[config.mk]
export PLATFORM = ihp-sg13g2
export DESIGN_NAME = mem_port_arbiter
export DESIGN_NICKNAME = d
export VERILOG_FILES = /design/src/rtl/mem_port_arbiter.sv
export SDC_FILE = /design/constraint.sdc
export NUM_CORES = 1
export LEC_CHECK = 0
export BUFFER_PORTS_ARGS = -buffer_cell sg13g2_buf_2
export CAP_MARGIN = 0
export CORE_ASPECT_RATIO = 0.75
export CORE_MARGIN = 18
export CORE_UTILIZATION = 34
export CTS_BUF_LIST = sg13g2_buf_4 sg13g2_buf_8 sg13g2_buf_16
export DETAILED_ROUTE_END_ITERATION = 10
export GPL_TIMING_DRIVEN = 1
export PLACE_DENSITY = 0.89
export SYNTH_ARGS = -nofsm -noshare
export SYNTH_HDL_FRONTEND = slang
export SYNTH_SLANG_ARGS = --single-unit
export TNS_END_PERCENT = 100
[constraint.sdc]
create_clock -name clk -period 3.6 [get_ports clk]
set_clock_uncertainty 0.2 [all_clocks]
set_input_delay 0.72 -clock clk [delete_from_list [all_inputs] [get_ports clk]]
set_output_delay 0.72 -clock clk [all_outputs]
set_load 0.01 [all_outputs]
[src/rtl/mem_port_arbiter.sv]
// Shares one memory port between fetch (imem) and load/store (dmem); one transaction in flight, response routed to its owner.
// Optional MEM_ARB_STARVE_GUARD_EN: after STARVE_LIMIT back-to-back dmem wins over a waiting imem, imem gets priority.
module mem_port_arbiter #(
  parameter int ADDR_W       = 32,
  parameter int DATA_W       = 32,
  parameter int STARVE_LIMIT = 4
) (
  input  logic              clk,
  input  logic              reset,
  input  logic              imem_req_valid,
  input  logic [ADDR_W-1:0] imem_req_addr,
  output logic              imem_req_ready,
  input  logic              imem_kill,
  output logic              imem_res_valid,
  output logic [DATA_W-1:0] imem_res_data,
  input  logic              dmem_req_valid,
  input  logic [ADDR_W-1:0] dmem_req_addr,
  input  logic              dmem_req_fcn,
  input  logic [2:0]        dmem_req_typ,
  input  logic [DATA_W-1:0] dmem_req_data,
  output logic              dmem_req_ready,
  output logic              dmem_res_valid,
  output logic [DATA_W-1:0] dmem_res_data,
  output logic              mem_req_valid,
  input  logic              mem_req_ready,
  output logic [ADDR_W-1:0] mem_req_addr,
  output logic              mem_req_fcn,
  output logic [2:0]        mem_req_typ,
  output logic [DATA_W-1:0] mem_req_data,
  input  logic              mem_res_valid,
  input  logic [DATA_W-1:0] mem_res_data,
  output logic              protocol_err
);

  localparam logic       M_XRD = 1'b0;
  localparam logic [2:0] MT_W  = 3'd3;

  typedef enum logic [1:0] {IDLE, WAIT_I, WAIT_D} state_t;

  state_t fsm_q, fsm_d;
  logic   kill_q, kill_d;
  logic   err_q, err_d;
  logic   wr_q, wr_d;
  logic   imem_pri;
  logic   grant_imem, grant_dmem;

`ifdef MEM_ARB_STARVE_GUARD_EN
  localparam int CW = $clog2(STARVE_LIMIT + 1);
  logic [CW-1:0] starve_q, starve_d;

  assign imem_pri = (starve_q == CW'(STARVE_LIMIT));

  always_comb begin
    starve_d = starve_q;
    if (imem_req_ready) begin
      starve_d = '0;
    end else if (dmem_req_ready) begin
      if (!imem_req_valid)
        starve_d = '0;
      else if (!imem_pri)
        starve_d = starve_q + 1'b1;
    end
  end

  always_ff @(posedge clk or negedge reset) begin
    if (!reset) starve_q <= '0;
    else        starve_q <= starve_d;
  end
`else
  assign imem_pri = 1'b0;
`endif

  assign grant_dmem = dmem_req_valid && !(imem_pri && imem_req_valid);
  assign grant_imem = imem_req_valid && !grant_dmem;

  always_comb begin
    fsm_d          = fsm_q;
    kill_d         = kill_q;
    err_d          = err_q;
    wr_d           = wr_q;
    imem_req_ready = 1'b0;
    dmem_req_ready = 1'b0;
    imem_res_valid = 1'b0;
    imem_res_data  = '0;
    dmem_res_valid = 1'b0;
    dmem_res_data  = '0;
    mem_req_valid  = 1'b0;
    mem_req_addr   = '0;
    mem_req_fcn    = M_XRD;
    mem_req_typ    = '0;
    mem_req_data   = '0;
    case (fsm_q)
      IDLE: begin
        // Gated by reset so every handshake output is quiet while reset is held.
        if (reset) begin
          mem_req_valid = grant_imem || grant_dmem;
          if (grant_dmem) begin
            mem_req_addr = dmem_req_addr;
            mem_req_fcn  = dmem_req_fcn;
            mem_req_typ  = dmem_req_typ;
            mem_req_data = dmem_req_data;
          end else if (grant_imem) begin
            mem_req_addr = imem_req_addr;
            mem_req_fcn  = M_XRD;
            mem_req_typ  = MT_W;
          end
          imem_req_ready = grant_imem && mem_req_ready;
          dmem_req_ready = grant_dmem && mem_req_ready;
          if (mem_res_valid) err_d = 1'b1;
          if (dmem_req_ready) begin
            fsm_d = WAIT_D;
            wr_d  = dmem_req_fcn;
          end else if (imem_req_ready) begin
            fsm_d  = WAIT_I;
            kill_d = imem_kill;
          end
        end
      end
      WAIT_I: begin
        if (mem_res_valid) begin
          imem_res_valid = !kill_q && !imem_kill;
          imem_res_data  = imem_res_valid ? mem_res_data : '0;
          fsm_d          = IDLE;
          kill_d         = 1'b0;
        end else if (imem_kill) begin
          kill_d = 1'b1;
        end
      end
      WAIT_D: begin
        if (mem_res_valid) begin
          dmem_res_valid = 1'b1;
          dmem_res_data  = wr_q ? '0 : mem_res_data;
          fsm_d          = IDLE;
        end
      end
      default: fsm_d = IDLE;
    endcase
  end

  always_ff @(posedge clk or negedge reset) begin
    if (!reset) begin
      fsm_q  <= IDLE;
      kill_q <= 1'b0;
      err_q  <= 1'b0;
      wr_q   <= 1'b0;
    end else begin
      fsm_q  <= fsm_d;
      kill_q <= kill_d;
      err_q  <= err_d;
      wr_q   <= wr_d;
    end
  end

  assign protocol_err = err_q;

endmodule

---- Word-level counts from Yosys, hierarchy flattened ----
Cells that the tools add are included.
operators by class
  add/subtract/negate cells ............... 0
  multiply operators ...................... 0
  div/mod/pow operators ................... 0
  magnitude comparators ................... 0
  equality and inequality tests ........... 8
  shift operators ......................... 0
  mux-type cells .......................... 41
  bitwise operators ....................... 0
  reductions and logical operators ........ 15
operators with widths
  cell                                                  number
  two-way mux 32 bit                                    13
  two-way mux 1 bit                                     18
  two-way mux 2 bit                                     5
  two-way mux 3 bit                                     3
  AND reduction 3 bit                                   3
  != test 2 bit (second input constant)                 3
  != test 3 bit (second input constant)                 2
  AND reduction 5 bit                                   1
  logical AND 1 bit                                     4
  case mux 2 bit (2 select lines)                       1
  logical NOT 1 bit                                     3
  equality test 2 x 1 -> 1 bit (second input constant)  1
  equality test 2 bit (second input constant)           1
  logical NOT 2 bit                                     1
  != test 2 x 1 -> 1 bit (second input constant)        1
  case mux 1 bit (2 select lines)                       1
  nonzero test 2 bit                                    1
  OR reduction 2 bit                                    1
  logical OR 1 bit                                      1
storage, ports and cells
  register bits after elaboration ......... 5
  bits in latches ......................... 0
  memory bits (writable) .................. 0
  bits in read-only memories .............. 0
  input bits .............................. 139
  output and inout bits ................... 138
  word-level logic and storage cells ...... 68
  memories ................................ 0

---- Longest topological paths before layout ----
Gate-level depths: netlist (run 1).
  depth after elaboration ................. 7
  gate-level depth with buffers ........... 6
  depth with buffers taken out ............ 3

---- Least setup slack after synthesis (run 1) ----
No wires, ideal clock.
  path type ............................... input to output
  start point ............................. in dmem_req_valid
  end point ............................... out mem_req_addr[10]
  data arrival time ....................... 1.345 ns
  required time ........................... 2.680 ns
  path slack .............................. 1.335 ns
  stages .................................. 6
  buffers on the path ..................... 3
  path through ............................ buf_4 -> nor2b_1 -> nand3_1 -> buf_4 -> buf_4 -> o21ai_1
on the way
  longest elaborated chain between the ends .. 6
ends and longest elaborated chain
  element               line  text
  from (decl)           16    input logic dmem_req_valid,
  logical NOT 1 bit     74    assign grant_imem = imem_req_valid && !grant_dmem;
  logical AND 1 bit     74
  two-way mux 32 bit    102   end else if (grant_imem) begin
  two-way mux 32 bit *  97    if (grant_dmem) begin
  two-way mux 32 bit *  95    if (reset) begin
  two-way mux 32 bit *  92    case (fsm_q)
  to (decl)             26    output logic [ADDR_W-1:0] mem_req_addr,
Mark *: on every way between the ends. The rest lies on a longest branch, timed or not.

---- Worst setup path after layout (run 1) ----
  start point ............................. in reset
  end point ............................... out mem_req_addr[14]
on the way
  longest elaborated chain between the ends .. 2
ends and longest elaborated chain
  element             line  text
  from (decl)         9     input logic reset,
  two-way mux 32 bit  95
  two-way mux 32 bit  92
No other way between the ends.

==> results.json, run 1 <==
{
  "status": "complete, no violations",
  "n_tap_cell": 0,
  "path_delay_family": "buffers and inverters",
  "ioPinCount": 277,
  "cts_setup_buffers": 0,
  "p_leak_nw": 169,
  "yosysTopAreaCellShare_pct": 34.5,
  "tritoncts": "built",
  "path_max_fanout": 8,
  "nFillCells": 417,
  "cts_hold_buffers": 0,
  "hpwl_um": 13400,
  "gp_congestion": 0.646,
  "syn_avg_cell_area_um2": 9.91,
  "overflow": 0,
  "clk_pin_slew_worst_paths_ns": 0.03,
  "clock_path_buffers": 2,
  "layout_common_cells": "276 x buf_2, 99 x and2_1, 37 x inv_1",
  "layout.cells.non_filler": 551,
  "grt_pass1_wl_um": 20800,
  "antenna_left": 0,
  "core_um2": 7240,
  "grt_pass1_vias": 2714,
  "ys_seq_elements": 5,
  "wl_um": 14700,
  "antenna_found_initial": 0,
  "ir_drop_v": 0.000407,
  "die_area_um2": 15300,
  "grt_max_degree": 9,
  "drcViolationCount": 0,
  "rsz0062_at_grt": "false",
  "synth.area.top_cells": "and2_1 34%, nand4_1 13%, o21ai_1 12%",
  "syn_area_um2": 2610,
  "tns_ns": 0,
  "drt_iter0_drc": 151,
  "maxCapViolations": 0,
  "antenna_cells": 0,
  "post_drt_wl_per_cell_um": 26.7,
  "hold_end": "protocol_err",
  "ctsResizeCount": 0,
  "worstMarginPinSlew_ns": 0.217,
  "row_count": 19,
  "cp_data_required_time_ns": 2.68,
  "cts_sinks": 5,
  "numPortBuffers": 276,
  "post-route-period-util_pct": 78.7,
  "hold_class": "reg2reg",
  "ys_warn_count": 1,
  "cts_root_buf": "buf_4",
  "syn2layout_area_growth_pct": 96.0,
  "final_layout_size_suffix_gt1_share_pct": 51.2,
  "critPathKind": "in2out",
  "crit_buf_inv": 5,
  "critPathArrivalTime_ns": 1.91,
  "hold_violations": 0,
  "die_w_um": 137,
  "initial_core_util_pct": 36.0,
  "seq_area_um2": 245,
  "worstPathCellList": "buf_2 -> nor2b_1 -> buf_1 -> buf_1 -> buf_1 -> nand4_1 -> o21ai_1 -> buf_2",
  "synth_cells": 263,
  "placedCellCount": 547,
  "htree_levels": 1,
  "worstSetupEndpointType": "primary output",
  "relSlewSlack_pct": 91.4,
  "grt_use_total_pct": 12.3,
  "viasPerCell": 5.02,
  "synth_seq_area_share_pct": 9.40,
  "r2r_cells": 6,
  "maxSlewViolCount": 0,
  "die-height_um": 112,
  "finalSetupViolations": 0,
  "crit_slowest_cell": "buf_1",
  "fanout_violations": 0,
  "crit_path_frequent_cell": "buf_1",
  "r2r_end": "fsm_q[0]",
  "hold_depth": 1,
  "rrSetupSlack_ns": 2.10,
  "critPathMaxStageDelay_ns": 0.19,
  "min_from": "protocol_err",
  "power_density_nw_per_um2": 61.5,
  "multi_input_area_um2": 1870,
  "start_kind": "input port",
  "final_util_pct": 70.6,
  "yosys.cell_types.count": 22,
  "insertion_delay_ns": 0.15,
  "cts_inserted_buffers": 3,
  "layout.nets": 691,
  "min_period_ns": 2.83,
  "final_common_cell": "buf_2",
  "vias": 2768,
  "synth_area_leader_cell": "and2_1",
  "rr_startpoint": "fsm_q[0]",
  "fmax_mhz": 353,
  "drt_pre_antenna_iters": 4,
  "synth_nets": 402
}
-- sequential cells by signal, summed over array words and instances, names as in the netlist --
register	count
fsm_q	2
kill_q	1
protocol_err	1
wr_q	1
-- worst max path at each step --
stage,startpoint,cells after the start,endpoint
floorplan,dmem_req_valid,6,mem_req_addr[10]
global placement,reset,8,mem_req_addr[24]
detailed placement,reset,8,mem_req_addr[14]
CTS,reset,8,mem_req_addr[14]
global route,reset,8,mem_req_addr[14]
finish,reset,8,mem_req_addr[14]
-- synthesized netlist by cell type, drive strengths merged --
cell	count
a21oi	5
and2	99
and3	1
buf	25
dfrbpq	5
inv	36
mux2	1
nand2	3
nand2b	3
nand3	2
nand3b	1
nand4	32
nor2	4
nor2b	3
nor3	6
o21ai	34
or2	2
or3	1
-- per-layer routing --
metal | track usage [%] | wire, um
Metal3 | 19.8 | 6730
Metal2 | 30.9 | 7560
Metal5 | 0 | 0
Metal4 | 0 | 402
-- report_power, final --
part           internal, W  total (W)  switching, W
Sequential       0.0000809  0.0000844    0.00000352
Clock            0.0000311  0.0000442     0.0000130
Combinational    0.0000953   0.000186     0.0000904
-- through the flow --
step                      area (um2)  power, W  hold slack [ns]  worst slack, ns
after detailed placement        5060  0.000269           0.0783            0.795
final                           5110  0.000314           0.0814            0.766
after global routing            5110  0.000335           0.0937            0.662
after floorplan                 2610  0.000163           0.0888             1.34
after global placement          5060  0.000264           0.0757            0.909
after CTS                       5110  0.000314           0.0872            0.788
-- logic make-up after synthesis --
logic type | Yosys count | synth area share, %
compound gates | 39 | 13.6
buf+inv | 61 | 18.7
flops | 5 | 9.40
mux | 1 | 0.696
simple gates | 157 | 57.7
-- area by class of cell --
type | count | area share [%]
clock buffers | 3 | 0.853
clock inverters | 1 | 0.107
inverters | 36 | 3.84
multi-input cells | 197 | 36.7
flip-flops and latches | 5 | 4.80
repair buffers | 309 | 53.7
(Power assumes the default switching activity.)
==> run 2, diff against run 1 <==
Settings changed: ABC_AREA from default to 1, CORE_UTILIZATION 34 to 30, PLACE_DENSITY 0.89 to 0.82.
Clock period 3.6 ns to 2.7 ns, I/O delays scaled along.
==> results.json, run 2 <==
{
  "intPower_w": 0.000362,
  "p_leak_nw": 212,
  "status": "complete, no violations",
  "wl_metal3_um": 6170,
  "final_util_pct": 63.8,
  "switching_power_w": 0.000249,
  "ys_seq_elements": 5,
  "grt_use_total_pct": 11.0,
  "tns_ns": 0,
  "gp_congestion": 0.651,
  "cp-startpoint": "mem_res_valid",
  "antenna_cells": 0,
  "critPathMaxStageDelay_ns": 0.17,
  "min_from": "wr_q",
  "row_count": 20,
  "fanout_violations": 0,
  "start_kind": "input port",
  "initial_core_util_pct": 31.2,
  "ctsResizeCount": 0,
  "wl_metal4_um": 276,
  "antenna_found_initial": 0,
  "clkPwrFrac_pct": 9.8,
  "htree_levels": 1,
  "wl_metal2_um": 7380,
  "ir_drop_v": 0.00253,
  "rsz0062_at_grt": "false",
  "cts_setup_buffers": 0,
  "pwr-share-comb_pct": 67.7,
  "synth_flop_cell": "dfrbpq_1",
  "fmax_mhz": 452,
  "worstPathCellList": "buf_2 -> nand2_1 -> nor2_1 -> nand2b_1 -> buf_1 -> buf_1 -> nor2_1 -> buf_2",
  "ys_warn_count": 1,
  "clk_pin_slew_worst_paths_ns": 0.03,
  "seq_power_share_pct": 22.5,
  "final_layout_size_suffix_gt1_share_pct": 48.9,
  "hold_violations": 0,
  "critPathArrivalTime_ns": 1.47,
  "ioPinCount": 277,
  "numPortBuffers": 276,
  "cp_data_required_time_ns": 1.96,
  "die_w_um": 140,
  "drt_iter0_drc": 144,
  "insertion_delay_ns": 0.16,
  "worstSetupEndpointType": "primary output",
  "worstMarginPinSlew_ns": 0.164,
  "layout_common_cells": "277 x buf_2, 76 x inv_1, 73 x nor2_1",
  "pre_cts_ws_ns": 0.486,
  "viasPerCell": 4.45,
  "crit_buf_inv": 4,
  "synth_cells": 300,
  "syn_avg_cell_area_um2": 8.18,
  "synth_most_common_cell": "inv_1",
  "post-route-period-util_pct": 81.9,
  "tritoncts": "built",
  "crit_slowest_cell": "nand2b_1",
  "synth.area.top_cells": "nor2_1 22%, inv_1 17%, nand2_1 14%",
  "cts_sinks": 5,
  "finalSetupViolations": 0,
  "hold_class": "reg2reg",
  "post_drt_wl_per_cell_um": 23.6,
  "synth_area_leader_cell": "nor2_1",
  "highest_layer": "Metal4",
  "overflow": 0,
  "swShare_pct": 40.8,
  "cts_hold_buffers": 0,
  "syn_area_um2": 2450,
  "r2r_cells": 5,
  "syn2layout_area_growth_pct": 105,
  "path_delay_family": "buffers and inverters",
  "regMostFlops": "fsm_q",
  "largest_reg_flops": 2,
  "path_max_fanout": 8,
  "maxSlewViolCount": 0,
  "hpwl_um": 12900,
  "min_period_ns": 2.21,
  "synth_seq_area_share_pct": 9.98,
  "synth_common_cells": "75 x inv_1, 73 x nor2_1, 47 x nand2_1, 34 x nor2b_1, 34 x o21ai_1",
  "critPathKind": "in2out",
  "drt_pre_antenna_iters": 4,
  "clock_path_buffers": 2,
  "worst_slack_ns": 0.489,
  "power_density_nw_per_um2": 122,
  "cts_root_buf": "buf_4",
  "rr_startpoint": "fsm_q[1]",
  "wl_um": 13800,
  "cts_inserted_buffers": 3,
  "drcViolationCount": 0,
  "die-height_um": 114,
  "hold_depth": 2,
  "r2r_end": "wr_q",
  "yosys.cell_types.count": 18,
  "hold_end": "wr_q",
  "layout.nets": 727,
  "grt_pass1_wl_um": 19300,
  "rrSetupSlack_ns": 1.65,
  "core_um2": 7870,
  "final_common_cell": "buf_2",
  "relSlewSlack_pct": 93.5,
  "synth_nets": 439,
  "grt_max_degree": 9,
  "die_area_um2": 16100,
  "antenna_left": 0,
  "grt_pass1_vias": 2635,
  "vias": 2610,
  "n_tap_cell": 0,
  "maxCapViolations": 0,
  "yosysTopAreaCellShare_pct": 21.6
}
-- run 2: layout make-up --
cell class	instances	area, um2
fill	479	2850
clock inverter	1	5.44
timing repair buffer	299	2670
multi-input combinational	202	1630
inverter	77	423
sequential	5	245
clock buffer	3	43.5
-- run 2: kinds of logic (layout without fill, tap and decap cells) --
| family | count (synthesis) | after routing | synth area share (%) |
|---|---|---|---|
| flops | 5 | 5 | 9.98 |
| simple gates | 165 | 165 | 52.7 |
| compound gates | 37 | 37 | 13.8 |
| buf+inv | 93 | 380 | 23.5 |
-- run 2: per-layer routing --
metal | track usage (%) | vias to the layer above
Metal4 | 0 | 0
Metal3 | 17.4 | 43
Metal5 | 0 | -
Metal2 | 27.9 | 1137
Metal1 | - | 1430
-- run 2: worst max path at each step --
stage	end	depth (start not counted)
6_report	dmem_res_data[18]	8
5_1_grt	dmem_res_data[18]	8
4_1_cts	mem_req_addr[19]	8
3_5_place_dp	mem_req_addr[19]	8
3_3_place_gp	mem_req_addr[6]	8
2_1_floorplan	dmem_res_data[0]	6
-- run 2: stage by stage --
stage	hold slack (ns)	cells	cell area [um2]	total power (W)
6_report	0.0935	587	5020	0.000612
2_1_floorplan	0.0657	300	2450	0.000327
5_1_grt	0.113	587	5020	0.000661
4_1_cts	0.0983	587	5020	0.000615
3_5_place_dp	0.0885	583	4970	0.000553
3_3_place_gp	0.0746	583	4970	0.000543
-- run 2: power groups by stage --
stage | clock network, W | registers [W] | logic, W
detailed placement | 0 | 0.000139 | 0.000413
CTS | 0.0000613 | 0.000138 | 0.000415
global placement | 0 | 0.000138 | 0.000405
finish | 0.0000598 | 0.000138 | 0.000414
floorplan | 0 | 0.000136 | 0.000191
global route | 0.0000662 | 0.000140 | 0.000455
-- run 2: worst register-to-register path, stage by stage, from the launching register on --
cell	delay [ns]
dfrbpq_1	0.21
nor2_2	0.08
nand2_2	0.08
inv_1	0.11
nand2b_1	0.13
o21ai_1	0.10
==> run 3, diff against run 2 <==
Clock period 2.7 ns to 2.05 ns, I/O delays scaled along.
==> results.json, run 3 (synthesis results as in run 2) <==
{
  "initial_core_util_pct": 31.2,
  "post-route-period-util_pct": 88.4,
  "layout_common_cells": "276 x buf_2, 76 x inv_1, 73 x nor2_1",
  "drcViolationCount": 0,
  "hold_class": "reg2reg",
  "die-height_um": 114,
  "cts_sinks": 5,
  "htree_levels": 1,
  "drt_iter0_drc": 115,
  "rr_startpoint": "fsm_q[0]",
  "tritoncts": "built",
  "clock_path_buffers": 2,
  "viasPerCell": 4.52,
  "intPower_w": 0.000478,
  "grt_pass1_vias": 2472,
  "r2r_cells": 8,
  "numPortBuffers": 276,
  "cts_inserted_buffers": 3,
  "layout.nets": 729,
  "worst_slack_ns": 0.237,
  "grt_use_total_pct": 10.9,
  "swShare_pct": 40.7,
  "ctsResizeCount": 0,
  "regMostFlops": "fsm_q",
  "die_area_um2": 16100,
  "wl_metal2_um": 7430,
  "layout.cells.non_filler": 589,
  "die_w_um": 140,
  "rrSetupSlack_ns": 1.00,
  "overflow": 0,
  "rsz0062_at_grt": "false",
  "finalPower_w": 0.000807,
  "antenna_cells": 0,
  "syn2layout_area_growth_pct": 105,
  "fanout_violations": 0,
  "hold_depth": 2,
  "largest_reg_flops": 2,
  "placedCellCount": 585,
  "nFillCells": 472,
  "critPathArrivalTime_ns": 1.20,
  "clkPwrFrac_pct": 9.7,
  "insertion_delay_ns": 0.15,
  "pre_cts_ws_ns": 0.245,
  "clk_pin_slew_worst_paths_ns": 0.03,
  "grt_pass1_wl_um": 18800,
  "n_tap_cell": 0,
  "post_drt_wl_per_cell_um": 23.4,
  "seq_power_share_pct": 22.5,
  "tns_ns": 0,
  "ir_drop_v": 0.00278,
  "hold_violations": 0,
  "wl_metal3_um": 6180,
  "min_period_ns": 1.81,
  "drt_pre_antenna_iters": 4,
  "ioPinCount": 277,
  "cts_root_buf": "buf_4",
  "hpwl_um": 12800,
  "core_um2": 7870,
  "final_common_cell": "buf_2",
  "maxCapViolations": 0,
  "fmax_mhz": 552,
  "wl_metal4_um": 166,
  "row_count": 20,
  "antenna_found_initial": 0,
  "switching_power_w": 0.000328,
  "worstMarginPinSlew_ns": 0.181,
  "vias": 2664,
  "relSlewSlack_pct": 92.8,
  "status": "complete, no violations",
  "gp_congestion": 0.640,
  "start_kind": "input port",
  "wl_um": 13800,
  "finalSetupViolations": 0,
  "final_layout_size_suffix_gt1_share_pct": 48.6,
  "antenna_left": 0,
  "grt_max_degree": 9,
  "cts_setup_buffers": 0,
  "maxSlewViolCount": 0,
  "r2r_end": "kill_q",
  "critPathKind": "in2out",
  "p_leak_nw": 212,
  "final_util_pct": 63.9,
  "cp_data_required_time_ns": 1.44,
  "hold_end": "wr_q",
  "worstSetupEndpointType": "primary output",
  "pwr-share-comb_pct": 67.7,
  "path_max_fanout": 8,
  "min_from": "wr_q",
  "power_density_nw_per_um2": 160,
  "cts_hold_buffers": 0
}
run 3: changes by cell type in the layout (fill, tap and decap cells not counted), sizes merged:
cell,before,now
buf,302,304
run 3: power by group through the flow:
stage	registers, W	clock network, W	logic [W]
after detailed placement	0.000183	0	0.000545
after floorplan	0.000179	0	0.000251
final	0.000182	0.0000786	0.000546
after global routing	0.000185	0.0000841	0.000600
after CTS	0.000182	0.0000798	0.000547
after global placement	0.000182	0	0.000535
run 3: metrics by stage:
| stage | instance area (um2) | hold WS [ns] |
|---|---|---|
| 6_report | 5030 | 0.0911 |
| 5_1_grt | 5030 | 0.131 |
| 4_1_cts | 5030 | 0.0958 |
| 3_5_place_dp | 4990 | 0.0867 |
| 3_3_place_gp | 4990 | 0.0828 |
| 2_1_floorplan | 2450 | 0.0657 |
run 3: worst max-delay path by stage:
stage                   from           endpoint  slack, ns  cells after the start
6_report       mem_res_valid  dmem_res_data[22]       0.24                      7
5_1_grt        mem_res_valid  dmem_res_data[19]        0.1                      7
4_1_cts        mem_res_valid  dmem_res_data[15]       0.24                      7
3_5_place_dp           reset   mem_req_data[29]       0.24                      7
3_3_place_gp   mem_res_valid  dmem_res_data[18]       0.25                      7
2_1_floorplan  mem_res_valid   dmem_res_data[0]       0.49                      6
run 3: cell type report:
class	count	area [um2]	share of cell area, %
clock buffers	3	43.5	0.865
multi-input cells	202	1630	32.4
flip-flops and latches	5	245	4.86
inverters	77	423	8.40
clock inverters	1	5.44	0.108
repair buffers	301	2690	53.3
run 3: critical path, stage by stage:
cell	delay [ns]
buf_2	0.07
nand2_1	0.07
nor2_1	0.09
nand2b_1	0.19
buf_1	0.19
nor2_1	0.08
buf_2	0.10
run 3: metal layers:
metal	track usage, %	part of all wire, %	vias up
Metal3	17.1	45	37
Metal2	27.8	54	1190
Metal1	-	-	1437
Metal4	0	1.2	0
Metal5	0	0	-
